**src/rtl/ow_pkg.sv**
```systemverilog
`default_nettype none
// ============================================================================
// ow_pkg : shared 1-Wire slave constants, state encoding and tick helpers
// Rev 1.0
// ============================================================================
package ow_pkg;

    localparam int unsigned STD_RESET_MIN_US     = 480;
    localparam int unsigned STD_PRESENCE_WAIT_US = 30;
    localparam int unsigned STD_PRESENCE_LEN_US  = 120;
    localparam int unsigned STD_SAMPLE_US        = 30;

    typedef logic [3:0] ow_state_t;

    localparam logic [3:0] ST_IDLE       = 4'd0;
    localparam logic [3:0] ST_LOW_MEAS   = 4'd1;
    localparam logic [3:0] ST_RST_HOLD   = 4'd2;
    localparam logic [3:0] ST_PRES_WAIT  = 4'd3;
    localparam logic [3:0] ST_PRES_DRIVE = 4'd4;
    localparam logic [3:0] ST_PRES_REL   = 4'd5;
    localparam logic [3:0] ST_SLOT_IDLE  = 4'd6;
    localparam logic [3:0] ST_SLOT_WAIT  = 4'd7;
    localparam logic [3:0] ST_SLOT_END   = 4'd8;

    function automatic int unsigned us_to_ticks(input int unsigned us,
                                                input int unsigned clk_per_us);
        return us * clk_per_us;
    endfunction

    function automatic int unsigned max4(input int unsigned a, input int unsigned b,
                                         input int unsigned c, input int unsigned d);
        int unsigned m;
        m = a;
        if (b > m) m = b;
        if (c > m) m = c;
        if (d > m) m = d;
        return m;
    endfunction

endpackage
`default_nettype wire

```
**src/rtl/ow_sync2.sv**
```systemverilog
`default_nettype none
// ============================================================================
// ow_sync2 : two-flop bus synchroniser with falling-edge detect
// Rev 1.0
// ============================================================================
module ow_sync2 (
    input  logic clk,
    input  logic reset,
    input  logic bus_i,
    output logic bus_s_o,
    output logic fall_o
);

    logic meta_q;
    logic sync_q;
    logic prev_q;

    // Idle-high reset value keeps a released line from looking like a fall.
    always_ff @(posedge clk) begin
        if (reset) begin
            meta_q <= 1'b1;
            sync_q <= 1'b1;
            prev_q <= 1'b1;
        end else begin
            meta_q <= bus_i;
            sync_q <= meta_q;
            prev_q <= sync_q;
        end
    end

    assign bus_s_o = sync_q;
    assign fall_o  = prev_q & ~sync_q;

endmodule
`default_nettype wire

```
**src/rtl/ow_slave_rx.sv**
```systemverilog
`default_nettype none
// ============================================================================
// ow_slave_rx : 1-Wire slave reset/presence handling and write-slot receiver
// Rev 1.0
// ============================================================================
module ow_slave_rx
    import ow_pkg::*;
#(
    parameter int unsigned CLK_PER_US       = 1,
    parameter int unsigned RESET_MIN_US     = STD_RESET_MIN_US,
    parameter int unsigned PRESENCE_WAIT_US = STD_PRESENCE_WAIT_US,
    parameter int unsigned PRESENCE_LEN_US  = STD_PRESENCE_LEN_US,
    parameter int unsigned SAMPLE_US        = STD_SAMPLE_US,
    parameter int unsigned FRAME_BITS       = 64
) (
    input  logic                          clk,
    input  logic                          reset,
    input  logic                          bus_in,
    output logic                          bus_pull_low,
    output logic                          o_presence_pulse,
    output logic                          o_bit_val,
    output logic                          o_bit_ready,
    output logic [FRAME_BITS-1:0]         o_frame,
    output logic                          o_frame_valid,
    output logic                          o_frame_err,
    output logic [$clog2(FRAME_BITS+1)-1:0] o_bit_count
);

    localparam int unsigned T_RESET  = us_to_ticks(RESET_MIN_US, CLK_PER_US);
    localparam int unsigned T_PWAIT  = us_to_ticks(PRESENCE_WAIT_US, CLK_PER_US);
    localparam int unsigned T_PLEN   = us_to_ticks(PRESENCE_LEN_US, CLK_PER_US);
    localparam int unsigned T_SAMPLE = us_to_ticks(SAMPLE_US, CLK_PER_US);
    localparam int unsigned TMR_W    = $clog2(max4(T_RESET, T_PWAIT, T_PLEN, T_SAMPLE) + 1);
    localparam int unsigned CNT_W    = $clog2(FRAME_BITS + 1);

    // The fall cycle and the entry cycle are already low when the timer reads 0,
    // so a low of T_RESET cycles completes at timer value T_RESET-2.
    localparam logic [TMR_W-1:0] C_LOW_LAST   = TMR_W'(T_RESET - 2);
    localparam logic [TMR_W-1:0] C_PWAIT_LAST = TMR_W'(T_PWAIT - 1);
    localparam logic [TMR_W-1:0] C_PLEN_LAST  = TMR_W'(T_PLEN - 1);
    localparam logic [TMR_W-1:0] C_SAMPLE_AT  = TMR_W'(T_SAMPLE);
    localparam logic [CNT_W-1:0] C_FULL       = CNT_W'(FRAME_BITS);

    logic                  w_bus;
    logic                  w_fall;
    logic [FRAME_BITS-1:0] w_frame_shift;
    logic                  w_keep_timer;

    ow_state_t             state_q, state_d;
    logic [TMR_W-1:0]      timer_q, timer_d;
    logic                  bit_val_q, bit_val_d;
    logic                  bit_ready_q, bit_ready_d;
    logic [FRAME_BITS-1:0] frame_q, frame_d;
    logic                  frame_valid_q, frame_valid_d;
    logic                  frame_err_q, frame_err_d;
    logic [CNT_W-1:0]      count_q, count_d;

    ow_sync2 u_sync (
        .clk     (clk),
        .reset   (reset),
        .bus_i   (bus_in),
        .bus_s_o (w_bus),
        .fall_o  (w_fall)
    );

    generate
        if (FRAME_BITS == 1) begin : g_frame_one
            assign w_frame_shift = w_bus;
        end else begin : g_frame_multi
            assign w_frame_shift = {w_bus, frame_q[FRAME_BITS-1:1]};
        end
    endgenerate

    always_comb begin
        state_d       = state_q;
        bit_val_d     = bit_val_q;
        bit_ready_d   = 1'b0;
        frame_d       = frame_q;
        frame_valid_d = 1'b0;
        frame_err_d   = 1'b0;
        count_d       = count_q;
        w_keep_timer  = 1'b0;

        if (count_q == C_FULL) begin
            frame_valid_d = 1'b1;
            count_d       = '0;
        end

        case (state_q)
            ST_IDLE:       if (w_fall) state_d = ST_LOW_MEAS;
            ST_LOW_MEAS: begin
                if (w_bus)                       state_d = ST_IDLE;
                else if (timer_q == C_LOW_LAST)  state_d = ST_RST_HOLD;
            end
            ST_RST_HOLD:   if (w_bus) state_d = ST_PRES_WAIT;
            ST_PRES_WAIT:  if (timer_q == C_PWAIT_LAST) state_d = ST_PRES_DRIVE;
            ST_PRES_DRIVE: if (timer_q == C_PLEN_LAST) state_d = ST_PRES_REL;
            ST_PRES_REL:   if (w_bus) state_d = ST_SLOT_IDLE;
            ST_SLOT_IDLE:  if (w_fall) state_d = ST_SLOT_WAIT;
            ST_SLOT_WAIT: begin
                if (timer_q == C_SAMPLE_AT) begin
                    bit_val_d    = w_bus;
                    bit_ready_d  = 1'b1;
                    frame_d      = w_frame_shift;
                    count_d      = count_q + 1'b1;
                    state_d      = ST_SLOT_END;
                    w_keep_timer = 1'b1;
                end
            end
            ST_SLOT_END: begin
                if (w_bus) begin
                    state_d = ST_SLOT_IDLE;
                end else if (timer_q == C_LOW_LAST) begin
                    state_d = ST_RST_HOLD;
                    if (count_q != '0 && count_q != C_FULL) begin
                        frame_err_d = 1'b1;
                        count_d     = '0;
                    end
                end
            end
            default:       state_d = ST_IDLE;
        endcase

        // Slot timing runs on from the slot's fall through SLOT_END.
        if (state_d != state_q && !w_keep_timer) begin
            timer_d = '0;
        end else if (timer_q != {TMR_W{1'b1}}) begin
            timer_d = timer_q + 1'b1;
        end else begin
            timer_d = timer_q;
        end
    end

    always_ff @(posedge clk) begin
        if (reset) begin
            state_q       <= ST_IDLE;
            timer_q       <= '0;
            bit_val_q     <= 1'b0;
            bit_ready_q   <= 1'b0;
            frame_q       <= '0;
            frame_valid_q <= 1'b0;
            frame_err_q   <= 1'b0;
            count_q       <= '0;
        end else begin
            state_q       <= state_d;
            timer_q       <= timer_d;
            bit_val_q     <= bit_val_d;
            bit_ready_q   <= bit_ready_d;
            frame_q       <= frame_d;
            frame_valid_q <= frame_valid_d;
            frame_err_q   <= frame_err_d;
            count_q       <= count_d;
        end
    end

    assign bus_pull_low     = (state_q == ST_PRES_DRIVE);
    assign o_presence_pulse = (state_q == ST_PRES_DRIVE);
    assign o_bit_val        = bit_val_q;
    assign o_bit_ready      = bit_ready_q;
    assign o_frame          = frame_q;
    assign o_frame_valid    = frame_valid_q;
    assign o_frame_err      = frame_err_q;
    assign o_bit_count      = count_q;

endmodule
`default_nettype wire
```
**config.mk**
```make
export PLATFORM = ihp-sg13g2
export DESIGN_NAME = ow_slave_rx
export DESIGN_NICKNAME = d
export VERILOG_FILES = /design/src/rtl/ow_pkg.sv /design/src/rtl/ow_sync2.sv /design/src/rtl/ow_slave_rx.sv
export SDC_FILE = /design/constraint.sdc
export NUM_CORES = 1
export LEC_CHECK = 0
export ABC_AREA = 0
export BUFFER_PORTS_ARGS = -buffer_cell sg13g2_buf_2
export CORE_MARGIN = 25
export CORE_UTILIZATION = 55
export CTS_CLUSTER_SIZE = 6
export DETAILED_ROUTE_END_ITERATION = 6
export PLACE_DENSITY = 0.82
export SLEW_MARGIN = 40
export SYNTH_ARGS = -nofsm -noshare
export SYNTH_HDL_FRONTEND = slang
export SYNTH_SLANG_ARGS = --single-unit
```
**constraint.sdc**
```tcl
create_clock -name clk -period 3.25 [get_ports clk]
set_clock_uncertainty 0.1 [all_clocks]
set_input_delay 0.1625 -clock clk [delete_from_list [all_inputs] [get_ports clk]]
set_output_delay 0.1625 -clock clk [all_outputs]
set_load 0.01 [all_outputs]
```
==> metrics.md, run 1 <==
| Metric | Value |
|---|---|
| Minimum clock period | 2090 ps |
| Post-CTS Repair Setup Buffers | 0 |
| Worst hold path class | flop to flop |
| ANT nets after route | 0 |
| Vias/cell | 5.41 |
| Worst slew margin | 0.867 |
| DRC viols | 0 |
| Reg2Reg Depth | 8 |
| CP startpoint kind | flop |
| Initial Util | 0.577 |
| CTS buffer count | 17 |
| Area leader, netlist | dfrbpq_1 |
| Routed vias | 3,567 |
| CP arrival | 2190 ps |
| Worst-path clk slew | 40 ps |
| Largest net degree at the start of global routing | 17 |
| Mapped Avg Cell Area | 17.8 um^2 |
| Crit end category | flop |
| Max-cap violation count | 0 |
| I/O pin total | 80 |
| Fmax | 0.479 GHz |
| Vias in the first global route | 3,675 |
| CTS tree | done |
| Endpoints failing setup | 0 |
| Routed len/inst | 22.6 um |
| First-pass GRT wire length | 23,300 um |
| Least-Margin Pin Slew | 334 ps |
| Leak | 323 nW |
| CP Data Required Time | 3360 ps |
| Hold Crit Start | u_sync.meta_q$_SDFF_PP1_ |
| H-tree levels | 4 |
| Tcrit/Tclk final | 0.642 |
| Die height | 172 um |
| Tap Cells | 0 |
| Failing checks | fanout limit |
| Max-fanout violation count | 1 |
| Longest Clk Path Bufs | 2 |
| Final Power | 0.00219 W |
| Fraction of layout cells with a size suffix above 1 | 0.259 |
| Die width | 172 um |
| Post-Route WL | 14,900 um |
| Top cells by area, synth | dfrbpq_1 54%, nand2_1 8.8%, a21oi_2 5.5%, nand2_2 5.4%, a21oi_1 4.8% |
| Worst R2R Start | timer_q[6]$_SDFFE_PP0P_ |
| Outcome | finished, violations left |
| Core Area | 0.0142 mm^2 |
| Antenna violations before repair | 0 |
| # nets final | 658 |
| Synth warn | 1 |
| Fill cells | 702 |
| Gr usage total | 0.0689 |
| Clock root buffer | buf_4 |
| Final Max Slew Viols | 0 |
| Critical path type | flop to flop |
| Setup TNS | 0 ps |
| Synth top area share | 0.537 |
| Clock Latency Late Sink | 330 ps |
| Flops & latches, synth | 90 |
| Rows | 31 |
| Hold Path Depth | 1 |
| Final hold violations | 0 |
| RSZ-0062 raised after global routing | false |
| Port-buffer cells | 79 |
| Clk sinks | 90 |
| Critical path launch point | timer_q[6]$_SDFFE_PP0P_ |
| Die Footprint | 0.0296 mm^2 |
| Post-detail-place hpwl | 11,700 um |
| Initial DRC Count | 160 |
| N_diodes | 0 |
| GPL Wtd Cong | 0.495 |
| Most frequent cells after synthesis | 100 x nand2_1, 90 x dfrbpq_1, 43 x a21oi_1 |
| Mapped Cells | 462 |
| PwrDens | 224 mW/mm^2 |
| GRT Residual Overflow | 0 |
| CP max FO | 8 |
| Most frequent cell after synthesis | nand2_1 |
| Mapped Area | 0.00820 mm^2 |
| Synth cell types | 35 |
| Main flop type after synthesis | dfrbpq_1 |
| DR pass1 iterations | 4 |
| Peak VDD IR | 8.30 mV |
| P&R area growth vs syn | 19.3% |
| Sequential share of the synthesized area | 0.537 |
registers in the layout, summed over array words and instances, names as in the netlist:
name            count
o_bit_count         7
state_q             4
o_bit_val           1
u_sync.prev_q       1
u_sync.bus_s_o      1
timer_q             9
o_bit_ready         1
o_frame            63
o_frame_valid       1
u_sync.meta_q       1
o_frame_err         1
per-stage QoR:
stage	util	hold WS [ps]	std cells	cell area, um^2	setup slack, ps
after floorplan	-	166	551	8850	1930
after global placement	0.655	168	634	9330	1260
after detailed placement	0.655	173	634	9330	1180
after CTS	0.688	186	659	9790	1160
after global routing	0.688	201	659	9790	1010
final	0.688	184	659	9790	1160
cell families (layout without fill, tap and decap cells):
kind of cell / Yosys count / count (layout) / share of synthesized area
AND/OR/NAND/NOR: 221 / 221 / 0.240
AO/OA/AOI/OAI: 99 / 99 / 0.139
buffers and inverters: 44 / 152 / 0.0694
flip-flops: 90 / 90 / 0.537
multiplexers: 3 / 3 / 0.00663
other: 1 / 90 / 0.000885
XOR/XNOR: 4 / 4 / 0.00708
final timing paths:
path,endpoint,slack [ps]
worst max-delay path,o_frame[52]$_SDFFE_PP0P_,1160
worst min-delay path,u_sync.bus_s_o$_SDFF_PP1_,180
worst max register to register,o_frame[52]$_SDFFE_PP0P_,1160
worst min register to register,u_sync.bus_s_o$_SDFF_PP1_,180
critical path: stages, from the launching register on:
cell and delay [ps]:
dfrbpq_1 240, or3_1 210, nor4_2 270, and2_1 230, buf_1 240, buf_1 230
buf_1 260, nand2_2 90, a21oi_2 70
cells in the final DEF, fill, tap and decap left out, types with 5 or more instances in the layout:
cell	instances
nand2b_1	8
buf_1	38
buf_2	79
nor4_1	6
a221oi_1	11
inv_1	16
a21oi_2	31
nand2_1	100
nand4_1	5
a21oi_1	43
buf_8	16
tiehi	90
nor3_1	12
nand2_2	41
nand3_1	12
or2_1	7
o21ai_1	10
and2_1	8
dfrbpq_1	90
nor2_1	9
report_power, final:
part / switching [W] / internal (W)
logic: 0.0000308 / 0.00000975
clock network: 0.000272 / 0.000376
registers: 0.00000396 / 0.00150
final cells by class:
class	instances	area [um^2]	share of cell area
multi-input combinational	327	3220	0.329
clock buffer	17	392	0.0401
clock inverter	6	32.7	0.00334
sequential	90	4410	0.451
tie	90	653	0.0668
timing repair buffer	119	1030	0.105
inverter	10	54.4	0.00556
repair_timing:
| action | in CTS | in global routing |
|---|---|---|
| gates resized for setup | 0 | 0 |
| endpoints found under the hold margin | 3 | 0 |
| hold buffers | 2 | 0 |
| endpoints found under the setup margin | 0 | 0 |
layer usage:
layer   up-vias  wire [um]  GRT usage
Metal1     1933          -          -
Metal2     1596       8420      0.176
Metal3       38       6280      0.107
Metal4        0        160          0
Metal5        -          0          0
Power figures use the tool's default switching activity.
==> run 2: changes to the inputs <==
==> constraint.sdc (replaced) <==
create_clock -name clk -period 2.1 [get_ports clk]
set_clock_uncertainty 0.1 [all_clocks]
set_input_delay 0.105 -clock clk [delete_from_list [all_inputs] [get_ports clk]]
set_output_delay 0.105 -clock clk [all_outputs]
set_load 0.01 [all_outputs]
==> metrics.md, run 2 (same netlist as run 1, synthesis figures left out) <==
| Metric | Value |
|---|---|
| Largest net degree at the start of global routing | 17 (unchanged) |
| Max-cap violation count | 0 (unchanged) |
| Minimum clock period | 1770 ps (was 2090 ps) |
| Tcrit/Tclk final | 0.844 (was 0.642) |
| CP max-delay cell | nor4_2 (unchanged) |
| R2r setup slk | 330 ps (was 1160 ps) |
| Most frequent cells in the layout | 100 x nand2_1, 90 x dfrbpq_1, 90 x tiehi (unchanged) |
| Worst R2R Start | timer_q[0]$_SDFFE_PP0P_ (was timer_q[6]$_SDFFE_PP0P_) |
| CP startpoint kind | flop (unchanged) |
| First-pass GRT wire length | 23,800 um (was 23,300 um) |
| Leak | 319 nW (was 323 nW) |
| Vias/cell | 5.54 (was 5.41) |
| Final hold violations | 0 (unchanged) |
| Outcome | finished, violations left (unchanged) |
| Antenna violations before repair | 0 (unchanged) |
| P&R area growth vs syn | 19.7% (was 19.3%) |
| Clk sinks | 90 (unchanged) |
| Die height | 172 um (unchanged) |
| Port-buffer cells | 79 (unchanged) |
| Peak VDD IR | 4.53 mV (was 8.30 mV) |
| R2r endpoint | o_frame[16]$_SDFFE_PP0P_ (was o_frame[52]$_SDFFE_PP0P_) |
| Hold Path Depth | 1 (unchanged) |
| Core Area | 0.0142 mm^2 (unchanged) |
| N_diodes | 0 (unchanged) |
| Routed len/inst | 22.8 um (was 22.6 um) |
| CP arrival | 1870 ps (was 2190 ps) |
| Most common cell after layout, fill and taps aside | nand2_1 (unchanged) |
| Critical path type | flop to flop (unchanged) |
| Setup TNS | 0 ps (unchanged) |
| H-tree levels | 4 (unchanged) |
| CTS buffer count | 17 (unchanged) |
| CTS tree | done (unchanged) |
| GRT Residual Overflow | 0 (unchanged) |
| Worst hold path class | flop to flop (unchanged) |
| CP max FO | 8 (unchanged) |
| Worst Setup Slack, final | 327 ps (was 1160 ps) |
| Failing checks | fanout limit (unchanged) |
| PwrDens | 346 mW/mm^2 (was 224 mW/mm^2) |
| Rows | 31 (unchanged) |
| Vias in the first global route | 3,726 (was 3,675) |
| Endpoints failing setup | 0 (unchanged) |
| Post-detail-place hpwl | 11,900 um (was 11,700 um) |
| Longest Clk Path Bufs | 2 (unchanged) |
| GPL Wtd Cong | 0.500 (was 0.495) |
| Clock Latency Late Sink | 330 ps (about the same) |
| Worst path max stage delay | 330 ps (was 270 ps) |
| CP Data Required Time | 2200 ps (was 3360 ps) |
| Worst-path clk slew | 40 ps (about the same) |
| Fraction of layout cells with a size suffix above 1 | 0.269 (was 0.259) |
| Max-fanout violation count | 1 (unchanged) |
| Initial Util | 0.577 (unchanged) |
| Die Footprint | 0.0296 mm^2 (unchanged) |
| Post-CTS Resized | 0 (unchanged) |
| Routed vias | 3,660 (was 3,567) |
| DRC viols | 0 (unchanged) |
| Final Max Slew Viols | 0 (unchanged) |
| Hold Crit Start | u_sync.meta_q$_SDFF_PP1_ (unchanged) |
| Fmax | 0.564 GHz (was 0.479 GHz) |
| # nets final | 660 (was 658) |
| Crit end category | flop (unchanged) |
| Worst slew margin | 0.865 (was 0.867) |
| Clock root buffer | buf_4 (unchanged) |
| ANT nets after route | 0 (unchanged) |
| Final Power | 0.00339 W (was 0.00219 W) |
| RSZ-0062 raised after global routing | false (unchanged) |
| DR pass1 iterations | 5 (was 4) |
| Gr usage total | 0.0704 (was 0.0689) |
| Post-Route WL | 15,000 um (was 14,900 um) |
| Initial DRC Count | 200 (was 160) |
| Die width | 172 um (unchanged) |
| Crit-path cells | nand2b_1 > nor4_2 > and2_1 > buf_2 > buf_1 > nand2_1 > a21oi_1 (was or3_1 > nor4_2 > and2_1 > buf_1 > buf_1 > buf_1 > nand2_2 > a21oi_2) |
| DP Worst Slack | 401 ps (was 1180 ps) |
| Tap Cells | 0 (unchanged) |
| Hold Path Sink | u_sync.bus_s_o$_SDFF_PP1_ (unchanged) |
| Least-Margin Pin Slew | 339 ps (was 334 ps) |
| Max FFs per register | 63 (unchanged) |
| Reg2Reg Depth | 7 (was 8) |
| I/O pin total | 80 (unchanged) |
==> run 2: how the worst max path moves through the flow <==
| stage | startpoint | to | slack (ps) | cells after the start |
|---|---|---|---|---|
| after floorplan | timer_q[6]$_SDFFE_PP0P_ | o_frame[52]$_SDFFE_PP0P_ | 780 | 8 |
| after global placement | timer_q[6]$_SDFFE_PP0P_ | o_frame[20]$_SDFFE_PP0P_ | 480 | 7 |
| after detailed placement | timer_q[0]$_SDFFE_PP0P_ | o_frame[21]$_SDFFE_PP0P_ | 400 | 7 |
| after CTS | timer_q[0]$_SDFFE_PP0P_ | o_frame[16]$_SDFFE_PP0P_ | 360 | 7 |
| after global routing | timer_q[1]$_SDFFE_PP0P_ | o_frame[16]$_SDFFE_PP0P_ | 190 | 7 |
| final | timer_q[0]$_SDFFE_PP0P_ | o_frame[16]$_SDFFE_PP0P_ | 330 | 7 |
==> run 2: area by class of cell <==
| type | instances | area [um^2] |
|---|---|---|
| clock buffers | 17 | 392 |
| clock inverters | 6 | 32.7 |
| fillers | 723 | 4410 |
| inverters | 10 | 54.4 |
| multi-input cells | 327 | 3220 |
| flip-flops and latches | 90 | 4410 |
| tie cells | 90 | 653 |
| repair buffers | 121 | 1060 |
==> run 2: repair_timing <==
item | in CTS | in global routing
hold buffers | 2 | 0
hold endpoints to repair | 15 | 0
setup buffers | 0 | 0
==> run 2: metal layers <==
layer / vias up / part of all wire / global-route usage / routed length [um]
Metal1: 1937 / - / - / -
Metal5: - / 0.0016 / 0 / 24
Metal4: 3 / 0.025 / 0.000767 / 381
Metal3: 81 / 0.42 / 0.105 / 6260
Metal2: 1639 / 0.56 / 0.185 / 8380
==> run 2: worst max-delay path: cells and delay by family (launching register included) <==
kind | cells | cell delay, ps
AOI/OAI and AO/OA | 1 | 100
and+or+nand+nor | 4 | 850
buffers and inverters | 2 | 350
DFF | 1 | 240
==> run 2: metrics by stage <==
stage	utilization	instances	instance area, um^2	hold slack [ps]
CTS	0.690	661	9820	184
finish	0.690	661	9820	182
floorplan	-	551	8850	110
global route	0.690	661	9820	177
global placement	0.658	636	9360	155
detailed placement	0.658	636	9360	155
==> run 2: power by group <==
part / switching, W / total [W] / internal, W
logic: 0.0000483 / 0.0000631 / 0.0000148
clock network: 0.000421 / 0.00100 / 0.000583
registers: 0.00000632 / 0.00233 / 0.00232
total: 0.000475 / 0.00339 / 0.00292
==> run 3: changes to the inputs <==
--- a/config.mk
+++ b/config.mk
@@ -5,13 +5,13 @@
 export SDC_FILE = /design/constraint.sdc
 export NUM_CORES = 1
 export LEC_CHECK = 0
-export ABC_AREA = 0
+export ABC_AREA = 1
 export BUFFER_PORTS_ARGS = -buffer_cell sg13g2_buf_2
 export CORE_MARGIN = 25
-export CORE_UTILIZATION = 55
+export CORE_UTILIZATION = 50
 export CTS_CLUSTER_SIZE = 6
 export DETAILED_ROUTE_END_ITERATION = 6
-export PLACE_DENSITY = 0.82
+export PLACE_DENSITY = 0.79
 export SLEW_MARGIN = 40
 export SYNTH_ARGS = -nofsm -noshare
 export SYNTH_HDL_FRONTEND = slang
==> constraint.sdc (replaced) <==
create_clock -name clk -period 1.6 [get_ports clk]
set_clock_uncertainty 0.1 [all_clocks]
set_input_delay 0.08 -clock clk [delete_from_list [all_inputs] [get_ports clk]]
set_output_delay 0.08 -clock clk [all_outputs]
set_load 0.01 [all_outputs]
==> metrics.md, run 3 <==
| Metric | Value |
|---|---|
| Outcome | finished, violations left (unchanged) |
| Failing checks | fanout limit (unchanged) |
| Mapped Cells | 485 (was 462) |
| Hold Path Sink | u_sync.bus_s_o$_SDFF_PP1_ (unchanged) |
| Most frequent cells after synthesis | 91 x inv_1, 90 x dfrbpq_1, 89 x a21oi_1 (was 100 x nand2_1, 90 x dfrbpq_1, 43 x a21oi_1) |
| Top cells by area, synth | dfrbpq_1 58%, a21oi_1 11%, o21ai_1 8.1%, inv_1 6.5%, nand2_1 3.4% (was dfrbpq_1 54%, nand2_1 8.8%, a21oi_2 5.5%, nand2_2 5.4%, a21oi_1 4.8%) |
| Max-cap violation count | 0 (unchanged) |
| Worst path max stage delay | 240 ps (was 330 ps) |
| CP max-delay cell | dfrbpq_1 (was nor4_2) |
| Vias in the first global route | 3,650 (was 3,726) |
| Crit end category | flop (unchanged) |
| Area leader, netlist | dfrbpq_1 (unchanged) |
| Largest net degree at the start of global routing | 17 (unchanged) |
| Fraction of layout cells with a size suffix above 1 | 0.179 (was 0.269) |
| Tcrit/Tclk final | 0.916 (was 0.844) |
| Gr usage total | 0.0659 (was 0.0704) |
| Routed len/inst | 20.6 um (was 22.8 um) |
| Die height | 173 um (was 172 um) |
| Critical path type | flop to flop (unchanged) |
| Routed vias | 3,621 (was 3,660) |
| H-tree levels | 4 (unchanged) |
| CP Data Required Time | 1700 ps (was 2200 ps) |
| Final Power | 0.00447 W (was 0.00339 W) |
| RSZ-0062 raised after global routing | true (was false) |
| Synth top area share | 0.582 (was 0.537) |
| R2r endpoint | timer_q[8]$_SDFFE_PP0P_ (was o_frame[16]$_SDFFE_PP0P_) |
| Multi-input gate area | 0.00245 mm^2 (was 0.00322 mm^2) |
| Most frequent cells in the layout | 97 x inv_1, 92 x buf_2, 90 x dfrbpq_1, 90 x tiehi, 89 x a21oi_1 (was 100 x nand2_1, 90 x dfrbpq_1, 90 x tiehi) |
| Final Max Slew Viols | 0 (unchanged) |
| Worst slew margin | 0.905 (was 0.865) |
| Minimum clock period | 1470 ps (was 1770 ps) |
| Fmax | 0.682 GHz (was 0.564 GHz) |
| Leak | 367 nW (was 319 nW) |
| Antenna violations before repair | 0 (unchanged) |
| Hold Path Depth | 1 (unchanged) |
| First-pass GRT wire length | 23,300 um (was 23,800 um) |
| I/O pin total | 80 (unchanged) |
| Flops & latches, synth | 90 (unchanged) |
| Worst R2R Start | state_q[0]$_SDFF_PP0_ (was timer_q[0]$_SDFFE_PP0P_) |
| DR pass1 iterations | 4 (was 5) |
| Max FFs per register | 63 (unchanged) |
| N_diodes | 0 (unchanged) |
| Port-buffer cells | 79 (unchanged) |
| Worst Setup Slack, final | 134 ps (was 327 ps) |
| PwrDens | 465 mW/mm^2 (was 346 mW/mm^2) |
| Crit-path cells | nor2_2 > nand3_1 > nor2_2 > inv_1 > nor2b_1 > nand2_1 > nor2b_1 > nor2_2 > nand2_2 > buf_8 > a21oi_1 (was nand2b_1 > nor4_2 > and2_1 > buf_2 > buf_1 > nand2_1 > a21oi_1) |
| Endpoints failing setup | 0 (unchanged) |
| Most frequent cell after synthesis | inv_1 (was nand2_1) |
| Buffers & Inverters on Critical Path | 2 (unchanged) |
| CTS tree | done (unchanged) |
| Clock Latency Late Sink | 330 ps (about the same) |
| P&R area growth vs syn | 26.8% (was 19.7%) |
| Worst hold path class | flop to flop (unchanged) |
| CTS buffer count | 17 (unchanged) |
| Clk sinks | 90 (unchanged) |
| Post-detail-place hpwl | 11,600 um (was 11,900 um) |
| Fill cells | 785 (was 723) |
| Most common cell after layout, fill and taps aside | inv_1 (was nand2_1) |
| Die Footprint | 0.0299 mm^2 (was 0.0296 mm^2) |
| GPL Wtd Cong | 0.522 (was 0.500) |
| Post-Route WL | 14,400 um (was 15,000 um) |
| GRT Residual Overflow | 0 (unchanged) |
| Mapped Area | 0.00757 mm^2 (was 0.00820 mm^2) |
| Clock root buffer | buf_4 (unchanged) |
| Peak VDD IR | 10.4 mV (was 4.53 mV) |
| Hold Crit Start | u_sync.meta_q$_SDFF_PP1_ (unchanged) |
| Least-Margin Pin Slew | 239 ps (was 339 ps) |
| Mapped Avg Cell Area | 15.6 um^2 (was 17.8 um^2) |
| R2r setup slk | 130 ps (was 330 ps) |
| Main flop type after synthesis | dfrbpq_1 (unchanged) |
| Synth warn | 1 (unchanged) |
| Critical path's top delay family | simple AND/OR/NAND/NOR gates (unchanged) |
| FF+latch area | 0.00441 mm^2 (unchanged) |
| CP startpoint kind | flop (unchanged) |
| CP max FO | 8 (unchanged) |
| Vias/cell | 5.18 (was 5.54) |
| Tap Cells | 0 (unchanged) |
| CP arrival | 1570 ps (was 1870 ps) |
| Final hold violations | 0 (unchanged) |
| Synth cell types | 21 (was 35) |
| Most common cell on crit path | nor2_2 |
| # nets final | 698 (was 660) |
| Rows | 32 (was 31) |
| DP Worst Slack | 107 ps (was 401 ps) |
| Max-fanout violation count | 1 (unchanged) |
| Initial DRC Count | 207 (was 200) |
| Initial Util | 0.511 (was 0.577) |
| Reg2Reg Depth | 11 (was 7) |
| DRC viols | 0 (unchanged) |
| Die width | 173 um (was 172 um) |
| Longest Clk Path Bufs | 2 (unchanged) |
| Sequential share of the synthesized area | 0.582 (was 0.537) |
| Worst-path clk slew | 40 ps (about the same) |
| ANT nets after route | 0 (unchanged) |
| Core Area | 0.0148 mm^2 (was 0.0142 mm^2) |
[run 3: per-stage QoR]
step                      hold slack [ps]   util  setup TNS [ps]  cell area [um^2]  std cells
final                                 176  0.648               0              9600        699
after global routing                  183  0.648           -5.89              9600        699
after CTS                             180  0.647               0              9580        699
after detailed placement              158  0.616               0              9120        674
after global placement                157  0.616               0              9120        674
after floorplan                      41.9      -               0              8220        574
[run 3: logic make-up after synthesis]
logic type             after synthesis  share of synthesized area
other                                1                   0.000959
AO/OA/AOI/OAI                      160                      0.192
flip-flops                          90                      0.582
buffers and inverters              117                     0.0937
XOR/XNOR                             3                    0.00575
AND/OR/NAND/NOR                    114                      0.125
[run 3: power breakdown]
group | internal [W] | switching (W)
clock network | 0.000764 | 0.000558
logic | 0.0000239 | 0.0000663
registers | 0.00305 | 0.00000672
[run 3: repair_timing]
item | CTS | global route
resized for setup | 0 | 7
hold endpoints to repair | 9 | 0
setup buffers | 0 | 0
hold buffers | 2 | 0
setup endpoints to repair | 0 | 25
[run 3: worst register-to-register path, stage delays in order (launching register included)]
cell	delay (ps)
dfrbpq_1	240
nor2_2	110
nand3_1	240
nor2_2	130
inv_1	60
nor2b_1	90
nand2_1	50
nor2b_1	50
nor2_2	60
nand2_2	60
buf_8	90
a21oi_1	70
[run 3: per-layer routing]
metal / vias to the layer above / wire length, um / global-route usage
Metal5: - / 0 / 0
Metal4: 0 / 348 / 0
Metal3: 73 / 5800 / 0.0962
Metal2: 1572 / 8240 / 0.176
Metal1: 1976 / - / -
[run 3: worst max path at each step]
| stage | start | endpoint | cells past startpoint |
|---|---|---|---|
| after global placement | timer_q[4]$_SDFFE_PP0P_ | o_frame[30]$_SDFFE_PP0P_ | 11 |
| final | state_q[0]$_SDFF_PP0_ | timer_q[8]$_SDFFE_PP0P_ | 11 |
| after floorplan | state_q[0]$_SDFF_PP0_ | timer_q[0]$_SDFFE_PP0P_ | 10 |
| after CTS | timer_q[4]$_SDFFE_PP0P_ | o_frame[31]$_SDFFE_PP0P_ | 11 |
| after detailed placement | timer_q[4]$_SDFFE_PP0P_ | o_frame[31]$_SDFFE_PP0P_ | 11 |
| after global routing | timer_q[4]$_SDFFE_PP0P_ | o_frame[31]$_SDFFE_PP0P_ | 11 |
[run 3: area by class of cell]
cell class                 instances  area share
clock buffer                      17      0.0408
clock inverter                     6     0.00340
inverter                          93      0.0531
multi-input combinational        277       0.255
sequential                        90       0.459
tie                               90      0.0681
timing repair buffer             126       0.120
